<file path="src/rtl/aes128_cbc_dec_ctrl.sv">
// aes128_cbc_dec_ctrl
// CBC-mode decryption controller wrapped around an external AES-128 inverse
// cipher core. It takes ciphertext blocks through a valid/ready handshake,
// starts the core, XORs the core result with the chaining value, and returns
// plaintext through a valid/ready handshake. The chaining value comes from
// iv_load for the first block and from the previous ciphertext afterwards.
//
// Optional feature: define AES128_CBC_DEC_ECB_SEL_EN to add the ecb_mode input.
// ecb_mode is sampled per block at the input handshake. A block accepted with
// ecb_mode=1 is returned as the raw core output and leaves the chain untouched.
//
// Ports
//   clk_sys      system clock, rising edge
//   rst_n        synchronous active-low reset
//   iv_load/iv   load the chaining register (IDLE only, has priority over input)
//   in_valid/in_ready/in_block     ciphertext input handshake
//   out_valid/out_ready/out_block  plaintext output handshake
//   core_en      one-cycle start pulse to the core (decipher_en)
//   core_cipher  ciphertext presented to the core
//   core_ready   core idle/done status (decipher_ready)
//   core_plain   core result
//   busy         high whenever the FSM is not in IDLE
//   blk_cnt      blocks delivered since the last iv_load (wraps)
//   ecb_mode     per-block ECB select (only with AES128_CBC_DEC_ECB_SEL_EN)
module aes128_cbc_dec_ctrl (
    input  logic         clk_sys,
    input  logic         rst_n,
    input  logic         iv_load,
    input  logic [127:0] iv,
    input  logic         in_valid,
    output logic         in_ready,
    input  logic [127:0] in_block,
`ifdef AES128_CBC_DEC_ECB_SEL_EN
    input  logic         ecb_mode,
`endif
    output logic         out_valid,
    input  logic         out_ready,
    output logic [127:0] out_block,
    output logic         core_en,
    output logic [127:0] core_cipher,
    input  logic         core_ready,
    input  logic [127:0] core_plain,
    output logic         busy,
    output logic [15:0]  blk_cnt
);

    localparam int unsigned BLK_W = 128;
    localparam int unsigned CNT_W = 16;

    typedef enum logic [1:0] {
        IDLE      = 2'd0,
        START     = 2'd1,
        WAIT_LOW  = 2'd2,
        WAIT_DONE = 2'd3
    } state_t;

    state_t             state;
    logic [BLK_W-1:0]   chain_reg;
    logic [BLK_W-1:0]   cipher_reg;
    logic               accept;
`ifdef AES128_CBC_DEC_ECB_SEL_EN
    logic               ecb_flag;
`endif

    // A new block may enter only when a pending result is absent or leaving
    // this cycle, so the single output register is never overwritten.
    assign in_ready    = rst_n && (state == IDLE) && !iv_load && (!out_valid || out_ready);
    assign accept      = in_valid && in_ready;
    assign core_cipher = cipher_reg;
    assign busy        = (state != IDLE);

    // Control FSM, datapath registers and output handshake.
    always_ff @(posedge clk_sys) begin
        if (!rst_n) begin
            state      <= IDLE;
            chain_reg  <= '0;
            cipher_reg <= '0;
            out_block  <= '0;
            out_valid  <= 1'b0;
            core_en    <= 1'b0;
            blk_cnt    <= '0;
`ifdef AES128_CBC_DEC_ECB_SEL_EN
            ecb_flag   <= 1'b0;
`endif
        end else begin
            core_en <= 1'b0;
            // Consumer handshake; a completion below on the same edge wins.
            if (out_valid && out_ready) begin
                out_valid <= 1'b0;
            end
            case (state)
                IDLE: begin
                    if (iv_load) begin
                        chain_reg <= iv;
                        blk_cnt   <= '0;
                    end else if (accept) begin
                        cipher_reg <= in_block;
`ifdef AES128_CBC_DEC_ECB_SEL_EN
                        ecb_flag   <= ecb_mode;
`endif
                        state      <= START;
                    end
                end
                START: begin
                    if (core_ready) begin
                        core_en <= 1'b1;
                        state   <= WAIT_LOW;
                    end
                end
                // Wait for the core to acknowledge the start by dropping ready.
                WAIT_LOW: begin
                    if (!core_ready) begin
                        state <= WAIT_DONE;
                    end
                end
                WAIT_DONE: begin
                    if (core_ready) begin
`ifdef AES128_CBC_DEC_ECB_SEL_EN
                        if (ecb_flag) begin
                            out_block <= core_plain;
                        end else begin
                            out_block <= core_plain ^ chain_reg;
                            chain_reg <= cipher_reg;
                        end
`else
                        out_block <= core_plain ^ chain_reg;
                        chain_reg <= cipher_reg;
`endif
                        out_valid <= 1'b1;
                        blk_cnt   <= blk_cnt + CNT_W'(1);
                        state     <= IDLE;
                    end
                end
                default: state <= IDLE;
            endcase
        end
    end

endmodule

</file>
<file path="config.mk">
export PLATFORM = asap7
export DESIGN_NAME = aes128_cbc_dec_ctrl
export DESIGN_NICKNAME = d
export VERILOG_FILES = /design/src/rtl/aes128_cbc_dec_ctrl.sv
export SDC_FILE = /design/constraint.sdc
export NUM_CORES = 1
export LEC_CHECK = 0
export BUFFER_PORTS_ARGS = -buffer_cell BUFx2_ASAP7_75t_R
export CELL_PAD_IN_SITES_DETAIL_PLACEMENT = 0
export CELL_PAD_IN_SITES_GLOBAL_PLACEMENT = 1
export CORE_AREA = 1 1 23.2 28.9
export CORNER = BC
export CTS_BUF_LIST = BUFx8_ASAP7_75t_R
export CTS_CLUSTER_DIAMETER = 25
export DETAILED_ROUTE_END_ITERATION = 8
export DIE_AREA = 0 0 24.2 29.9
export GPL_TIMING_DRIVEN = 0
export HOLD_SLACK_MARGIN = 15.0
export PLACE_DENSITY_LB_ADDON = 0.1
export SYNTH_ARGS = -nofsm -noshare
export SYNTH_HDL_FRONTEND = slang
export SYNTH_SLANG_ARGS = --single-unit
</file>
<file path="constraint.sdc">
# times in ps, capacitances in fF
create_clock -name clk_sys -period 520 [get_ports clk_sys]
set_input_delay 104 -clock clk_sys [delete_from_list [all_inputs] [get_ports clk_sys]]
set_output_delay 104 -clock clk_sys [all_outputs]
set_load 2 [all_outputs]
</file>
==> results of run 1 <==
-- layout make-up --
class                           count  share of cell area
Timing Repair Buffer              664              0.1455
Buffer                            150             0.04200
Clock buffer                       58             0.03051
Tap cell                          206             0.01806
Clock inverter                     26            0.003507
Multi-Input combinational cell   1109              0.3695
Inverter                          279             0.03669
Sequential cell                   404              0.3542
-- metal layers --
metal	share of wire	wire length, um	vias up	track usage
M3	0.42	3203	1456	0.2231
M7	0	0	-	0
M2	0.37	2840	10360	0.2649
M1	-	-	7853	-
M5	0.069	533	6	0.05210
M6	0	0	0	0
M4	0.15	1122	437	0.07753
-- cells in the mapped netlist --
cell,instances
DFFHQNx1,404
INVx1,279
NAND2x1,258
OA211x2,256
NOR2x1,135
OA21x2,131
AO22x1,128
XOR2x2,128
BUFx2,94
BUFx3,39
AND3x1,13
AO21x1,13
BUFx12f,11
OR3x1,10
OR4x1,7
AND5x1,5
AOI21x1,5
AO31x2,4
BUFx6f,4
AND2x2,3
AND4x1,3
OR5x1,3
BUFx4f,2
OA31x2,2
OR2x2,2
NAND2x2,1
NAND3x1,1
NOR3x1,1
-- power groups by stage --
stage	registers [W]	clock network [W]	logic (W)
final	0.00127	0.000936	0.000400
after global routing	0.00127	0.000982	0.000418
after CTS	0.00127	0.000946	0.000402
after detailed placement	0.00131	0	0.000401
after global placement	0.00131	0	0.000400
after floorplan	0.00130	0	0.000276
-- worst reg2reg max path: cells and delay by family, from the launching register on --
| family | cells | stage delay, ps |
|---|---|---|
| simple gates | 1 | 20 |
| compound gates | 2 | 44 |
| flops | 1 | 38 |
| buf+inv | 5 | 108 |
-- path summary, 6_finish.rpt --
| kind | to |
|---|---|
| setup / recovery | in_ready |
| hold / removal | blk_cnt[12] |
| setup reg to reg | chain_reg[65] |
| hold reg to reg | blk_cnt[12] |
-- metrics by stage --
step	hold WS (ps)	cells	instance area [um2]	utilization	worst slack (ps)
finish	40.89	2896	332.6	0.5402	232.8
global route	42.68	2896	332.6	0.5402	228.7
CTS	41.16	2896	332.6	0.5402	231.6
detailed placement	40.82	2812	321.3	0.5218	231.6
global placement	40.87	2812	321.3	0.5218	231.9
floorplan	37.54	1942	266.9	-	252.1
-- logic make-up after synthesis --
logic type      share of synthesized area
compound gates                     0.2365
xor+xnor                          0.07692
buf+inv                           0.09807
flops                              0.4414
simple gates                       0.1471
==> results.cfg, run 1 <==
[cells_and_area]
syn_to_final_growth_pct = 24.63
multi_input_area_um2 = 122.9
layout_commonest_cell = BUFx2
fillCellCount = 3380
final_cell_mix = 758 x BUFx2, 404 x DFFHQNx1, 304 x INVx1
layout.nets = 3044
drive_gt1_frac = 0.5204
seqCellArea_um2 = 117.8
diodes = 0

[floorplanning]
die_w_um = 24.20
rows = 103
dieHeight_um = 29.90
core_area_um2 = 615.7
die_area_um2 = 723.6
ioPinCount = 666
initial_core_util = 0.4334

[place]
gp_congestion = 0.5821
port-buffer-count = 664
hpwl_um = 6171

[setup_path]
crit_fanout = 9
reg2reg_depth = 8
cp.buffers_inverters = 3
worstPathRequired_ps = 416
critical_path_class = in -> out
rr_startpoint = state[0]
critical-path-slowest-cell = OR3x1
r2r_slack_ps = 301
cp_top_family = buffers and inverters
setup.worst_path.start_class = input pin
critPathCaptureType = output pin
max_stage_delay_ps = 23
worstPathCellList = BUFx3 -> INVx1 -> OR3x1 -> NOR2x1 -> BUFx2
startpoint = rst_n
worst-path-stages = 5
arrival_ps = 183

[routing]
wl_per_cell_um = 2.659
vias_per_cell = 6.944
dr_total_vias = 20110
dr.pass1.iters = 6
drcViolationCount = 0
ant_nets = 0
drt_iter0_drc = 294
drt_wl_total_um = 7700

[clock_tree]
clock_sinks = 404
cts_tree = done
cts.htree.levels = 2
cts-root-buf = BUFx8
cts_made_buffers = 46
cts_buffer_depth = 3
hold_buffers = 0
clk_pin_slew_ps = 12
cts_setup_buffers = 0
clk_latency_ps = 66
cts_resized = 0

[synthesis]
ys_warn_count = 1
netlist.area_leader.share = 0.4414
synth-seq-cells = 404
syn_nets = 2332
syn_avg_cell_area_um2 = 0.1374
yosysTopAreaCell = DFFHQNx1
netlist_area_um2 = 266.9
seq_area_frac_synth = 0.4414
syn_inst = 1942
ys_types = 28
synth_top_cells_by_area = DFFHQNx1 44%, OA211x2 11%, NAND2x1 8.5%

[power_and_ir_drop]
p_comb_frac = 0.153
p_switching_w = 0.0006312
seqPwrFrac = 0.488
pwr-share-clk = 0.359
power_density_mw_per_mm2 = 7842
internal-power_w = 0.001977
p_leak_nw = 219.0
total_power_w = 0.002608
ir_drop_v = 0.003130
sw_frac_of_total = 0.2420

[sta]
min_period_over_period = 0.5524
setup_tns_ps = 0
rsz0062_at_grt = no
fin_crit_ps = 287.2
setup_violations = 0
finClkSkew_ps = 3.704
worst_pin_slew_ps = 63.14
relSlewSlack = 0.8027
maxSlewViolCount = 0
fmax_ghz = 3.481
final-hold-violation-count = 0

[grt]
grt_max_degree = 12
grt-ovfl-total = 0
grt_pass1_wl_um = 11070
globalRouteTotalUtil = 0.1244
grt_pass1_vias = 18820

[min_path]
hold_path_startpoint = blk_cnt[12]
holdPathStages = 1
hp-class = reg -> reg

[job]
max_cap_viol_count = 0

[run_status]
status = finished clean
Power figures use the tool's default switching activity.
==> run 2: changes to the inputs <==
- CORE_AREA: 1 1 23.2 28.9 -> 1 1 24 29.9
- DIE_AREA: 0 0 24.2 29.9 -> 0 0 25 30.9
- clock period: 520 -> 270 ps (I/O delays scaled with it)
==> run 2 against run 1 <==
  * Core utilization up 0.19 points
  * Sequential share of layout area fell by 2.3 points
  * Die area up 6.8%
  * Clock power rose by 91%
  * Hold slack worse by 22 ps
  * Critical endpoint unchanged
  * Largest power group unchanged
==> results.cfg, run 2 (synthesis results as in run 1) <==
[run_status]
status = finished clean

[place]
gp_congestion = 0.5833
hpwl_um = 6230
dp_cells = 2818
dpl_cell_area_um2 = 321.5
port-buffer-count = 664

[sta]
setup_violations = 0
rsz0062_at_grt = no
maxSlewViolCount = 0
fmax_ghz = 4.430
fin_crit_ps = 225.7
worst_pin_slew_ps = 57.42
relSlewSlack = 0.8205
final-hold-violation-count = 0
setup_tns_ps = 0
min_period_over_period = 0.8360
finClkSkew_ps = 4.041

[routing]
drcViolationCount = 0
drt_iter0_drc = 350
wl_per_cell_um = 2.488
ant_nets = 0
dr_total_vias = 21540
dr.pass1.iters = 4
drt_wl_total_um = 8018
vias_per_cell = 6.683

[floorplanning]
initial_core_util = 0.4063
dieHeight_um = 30.90
rows = 106
core_area_um2 = 656.8
die_area_um2 = 772.5
die_w_um = 25
ioPinCount = 666

[clock_tree]
clock_sinks = 404
cts_setup_buffers = 0
clk_pin_slew_ps = 13
clk_latency_ps = 66
cts.htree.levels = 2
cts-root-buf = BUFx8
hold_buffers = 313
cts_resized = 0
cts_made_buffers = 47
cts_buffer_depth = 3
cts_tree = done

[setup_path]
setup.worst_path.start_class = flip-flop
worstPathRequired_ps = 216
critical_path_class = reg -> out
r2r_slack_ps = 50
r2r-end = chain_reg[78]
critPathCaptureType = output pin
arrival_ps = 172
rr_startpoint = state[0]
crit_fanout = 3
reg2reg_depth = 8

[grt]
grt_max_degree = 13
grt_pass1_wl_um = 11690
globalRouteTotalUtil = 0.1218
grt-ovfl-total = 0
grt_pass1_vias = 20610

[cells_and_area]
syn_to_final_growth_pct = 33.42
layout_commonest_cell = BUFx2
layout.nets = 3367
drive_gt1_frac = 0.5752
final_cells = 3223
diodes = 0
postLayoutCellArea_um2 = 356.1
final_cell_mix = 1080 x BUFx2, 404 x DFFHQNx1, 293 x INVx1

[min_path]
hold_path_startpoint = in_block[32]
hold-path-endpoint = core_cipher[32]
hp-class = in -> reg
holdPathStages = 3

[power_and_ir_drop]
seqPwrFrac = 0.479
ir_drop_v = 0.004797
pwr-share-clk = 0.349
p_leak_nw = 232.9
sw_frac_of_total = 0.2491
p_switching_w = 0.001275
p_comb_frac = 0.172
internal-power_w = 0.003844
power_density_mw_per_mm2 = 14380

[job]
max_cap_viol_count = 0
==> run 2: changes by cell type in the layout (fill, tap and decap cells not counted), sizes merged <==
cell	previous run	this run
BUF	872	1191
INV	305	307
==> run 2: stage by stage <==
stage          power (W)  setup WS (ps)  hold WS, ps  utilization
2_1_floorplan   0.003043          62.45        37.54            -
3_3_place_gp    0.003290          39.87        40.97       0.4894
3_5_place_dp    0.003293          39.57        41.38       0.4894
4_1_cts         0.005147          40.19        15.04       0.5411
5_1_grt         0.005256          35.93        15.13       0.5421
6_report        0.005119          44.27        19.14       0.5421
==> run 2: power by group through the flow <==
stage / Clock, W / Combinational, W / Sequential [W]
finish: 0.00179 / 0.000879 / 0.00245
global route: 0.00188 / 0.000919 / 0.00245
CTS: 0.00181 / 0.000881 / 0.00245
detailed placement: 0 / 0.000774 / 0.00252
global placement: 0 / 0.000772 / 0.00252
floorplan: 0 / 0.000531 / 0.00251
==> run 2: metal layers <==
layer / wire length [um] / GRT usage
M7: 0 / 0
M6: 1 / 0
M5: 559 / 0.05271
M4: 1104 / 0.06843
M3: 3356 / 0.2173
M2: 2996 / 0.2668
==> run 2: worst max-delay path: stages (launching register included) <==
cell and delay (ps):
DFFHQNx1 41, NOR2x1 15, OR3x1 24, NOR2x1 7, BUFx2 17
==> run 2: final cells by class <==
class | count | area (um2)
sequential | 404 | 117.8
clock inverter | 28 | 1.516
tap | 212 | 6.182
buffer | 150 | 13.97
timing repair buffer | 986 | 71.88
clock buffer | 55 | 9.623
multi-input combinational | 1109 | 122.9
inverter | 279 | 12.20
fill | 3624 | 300.8
==> run 2: worst max-delay path by stage <==
stage | startpoint | to | slack [ps]
after CTS | out_valid | in_ready | 40
final | out_valid | in_ready | 44
after global routing | out_valid | in_ready | 36
after floorplan | rst_n | core_cipher[100] | 62
after global placement | iv_load | chain_reg[95] | 40
after detailed placement | iv_load | chain_reg[96] | 40
==> run 3: changes to the inputs <==
- CORE_AREA: 1 1 24 29.9 -> 1 1 25.2 31.4
- DIE_AREA: 0 0 25 30.9 -> 0 0 26.2 32.4
- clock period: 270 -> 200 ps (I/O delays scaled with it)
==> run 3 against run 2 <==
  * Register-to-register slack lost 63 ps
  * Core utilization grew 3.1 points
  * Sequential cell count is the same
  * Global-route usage shrank 0.39 points
  * The flow now finishes with violations (setup timing)
  * Hold slack gained 0.48 ps
  * Highest routed layer unchanged
  * Sequential power grew 35%
  * Clock skew grew 0.45 ps
  * First-iteration DRC count grew 1.4%
  * Critical endpoint is now chain_reg[45]
  * Power grew 46%
  * Die area grew 9.9%
  * Sequential share of layout area shrank 4.9 points
==> results.cfg, run 3 (synthesis results as in run 1) <==
[run_status]
status = finished with violations
violations = setup timing

[clock_tree]
cts_buffer_depth = 3
cts.htree.levels = 2
clk_pin_slew_ps = 13
clock_sinks = 404
clk_latency_ps = 67
cts-root-buf = BUFx8
cts_made_buffers = 48
cts_tree = done

[sta]
fin_crit_ps = 212.9
maxSlewViolCount = 0
finClkSkew_ps = 4.494
relSlewSlack = 0.8054
min_period_over_period = 1.064
fmax_ghz = 4.697
final-hold-violation-count = 0
setup_violations = 319
rsz0062_at_grt = yes
fin_ws_ps = -12.89
fin_hold_ws_ps = 19.63
setup_tns_ps = -1511
worst_pin_slew_ps = 62.28

[floorplanning]
core_area_um2 = 729.9
dieHeight_um = 32.40
die_w_um = 26.20
die_area_um2 = 848.9
rows = 112
initial_core_util = 0.3656
ioPinCount = 666

[setup_path]
crit_fanout = 7
arrival_ps = 271
worstPathRequired_ps = 259
critPathCaptureType = flip-flop
setup.worst_path.start_class = flip-flop
critical_path_class = reg -> reg

[power_and_ir_drop]
internal-power_w = 0.005617
pwr-share-clk = 0.351
sw_frac_of_total = 0.2467
p_switching_w = 0.001840
seqPwrFrac = 0.444
p_comb_frac = 0.205
power_density_mw_per_mm2 = 17820
ir_drop_v = 0.005557
total_power_w = 0.007457
p_leak_nw = 299.5

[routing]
dr.pass1.iters = 4
ant_nets = 0
wl_per_cell_um = 2.497
drt_wl_total_um = 9407
dr_total_vias = 24690
drt_iter0_drc = 355
vias_per_cell = 6.555
drcViolationCount = 0

[cells_and_area]
layout_commonest_cell = BUFx2
diodes = 0
layout.nets = 3899
postLayoutCellArea_um2 = 418.4
syn_to_final_growth_pct = 56.77
utilization = 0.5732
final_cell_mix = 1492 x BUFx2, 402 x DFFHQNx1, 291 x INVx1
drive_gt1_frac = 0.6765

[grt]
grt_pass1_wl_um = 12350
grt_max_degree = 13
grt-ovfl-total = 0
grt_pass1_vias = 22180
globalRouteTotalUtil = 0.1179

[min_path]
hp-class = in -> reg

[place]
hpwl_um = 6623
port-buffer-count = 664
dpl_cell_area_um2 = 321.8
gp_congestion = 0.5879

[job]
max_cap_viol_count = 0
-- run 3: changes by cell type in the layout (fill, tap and decap cells not counted), sizes merged --
cell | previous run | this run
INV | 307 | 299
BUF | 1191 | 1731
-- run 3: power groups by stage --
stage	clock, W	sequential, W	combinational (W)
global route	0.00274	0.00332	0.00159
detailed placement	0	0.00340	0.00105
global placement	0	0.00340	0.00105
CTS	0.00263	0.00331	0.00132
floorplan	0	0.00339	0.000717
finish	0.00261	0.00331	0.00153
-- run 3: final timing paths --
path	start	endpoint	slack [ps]	cells past startpoint
worst max-delay path	state[1]	chain_reg[45]	-13	11
worst min-delay path	in_block[3]	core_cipher[3]	20	4
worst max register to register	state[1]	chain_reg[45]	-13	11
worst min register to register	blk_cnt[14]	blk_cnt[14]	41	1
-- run 3: area by class of cell --
type	instances	area [um2]
buffer	148	22.82
clock buffer	64	11.20
clock inverter	20	1.035
fill	3846	311.5
inverter	279	12.26
multi-input combinational	1109	126.5
sequential	404	117.8
tap	224	6.532
timing repair buffer	1519	120.2
-- run 3: timing repair --
item	CTS	global route
gates resized for setup	54	427
setup buffers	3	34
hold endpoints to repair	390	189
hold buffers	584	189
pin swaps	2	199
gates cloned	1	44
setup endpoints to repair	268	282
-- run 3: routing by layer --
metal / routed length, um / GRT usage / share of wire
M6: 6 / 0.0008889 / 0.00064
M7: 0 / 0 / 0
M2: 3336 / 0.2460 / 0.35
M5: 536 / 0.04297 / 0.057
M3: 4412 / 0.2327 / 0.47
M4: 1114 / 0.05696 / 0.12
-- run 3: worst max-delay path, stage by stage, from the launching register on --
cell,delay (ps)
DFFHQNx1,38
BUFx6f,17
BUFx6f,14
INVx4,5
AND3x1,20
BUFx6f,17
BUFx12f,15
BUFx6f,14
BUFx12f,12
BUFx12f,12
AO22x2,17
OA21x2,15
-- run 3: per-stage QoR --
step	setup WS [ps]	instances
detailed placement	-33.06	2830
global placement	-32.01	2830
CTS	-15.64	3501
floorplan	6.452	1942
global route	-21.30	3767
finish	-12.89	3767
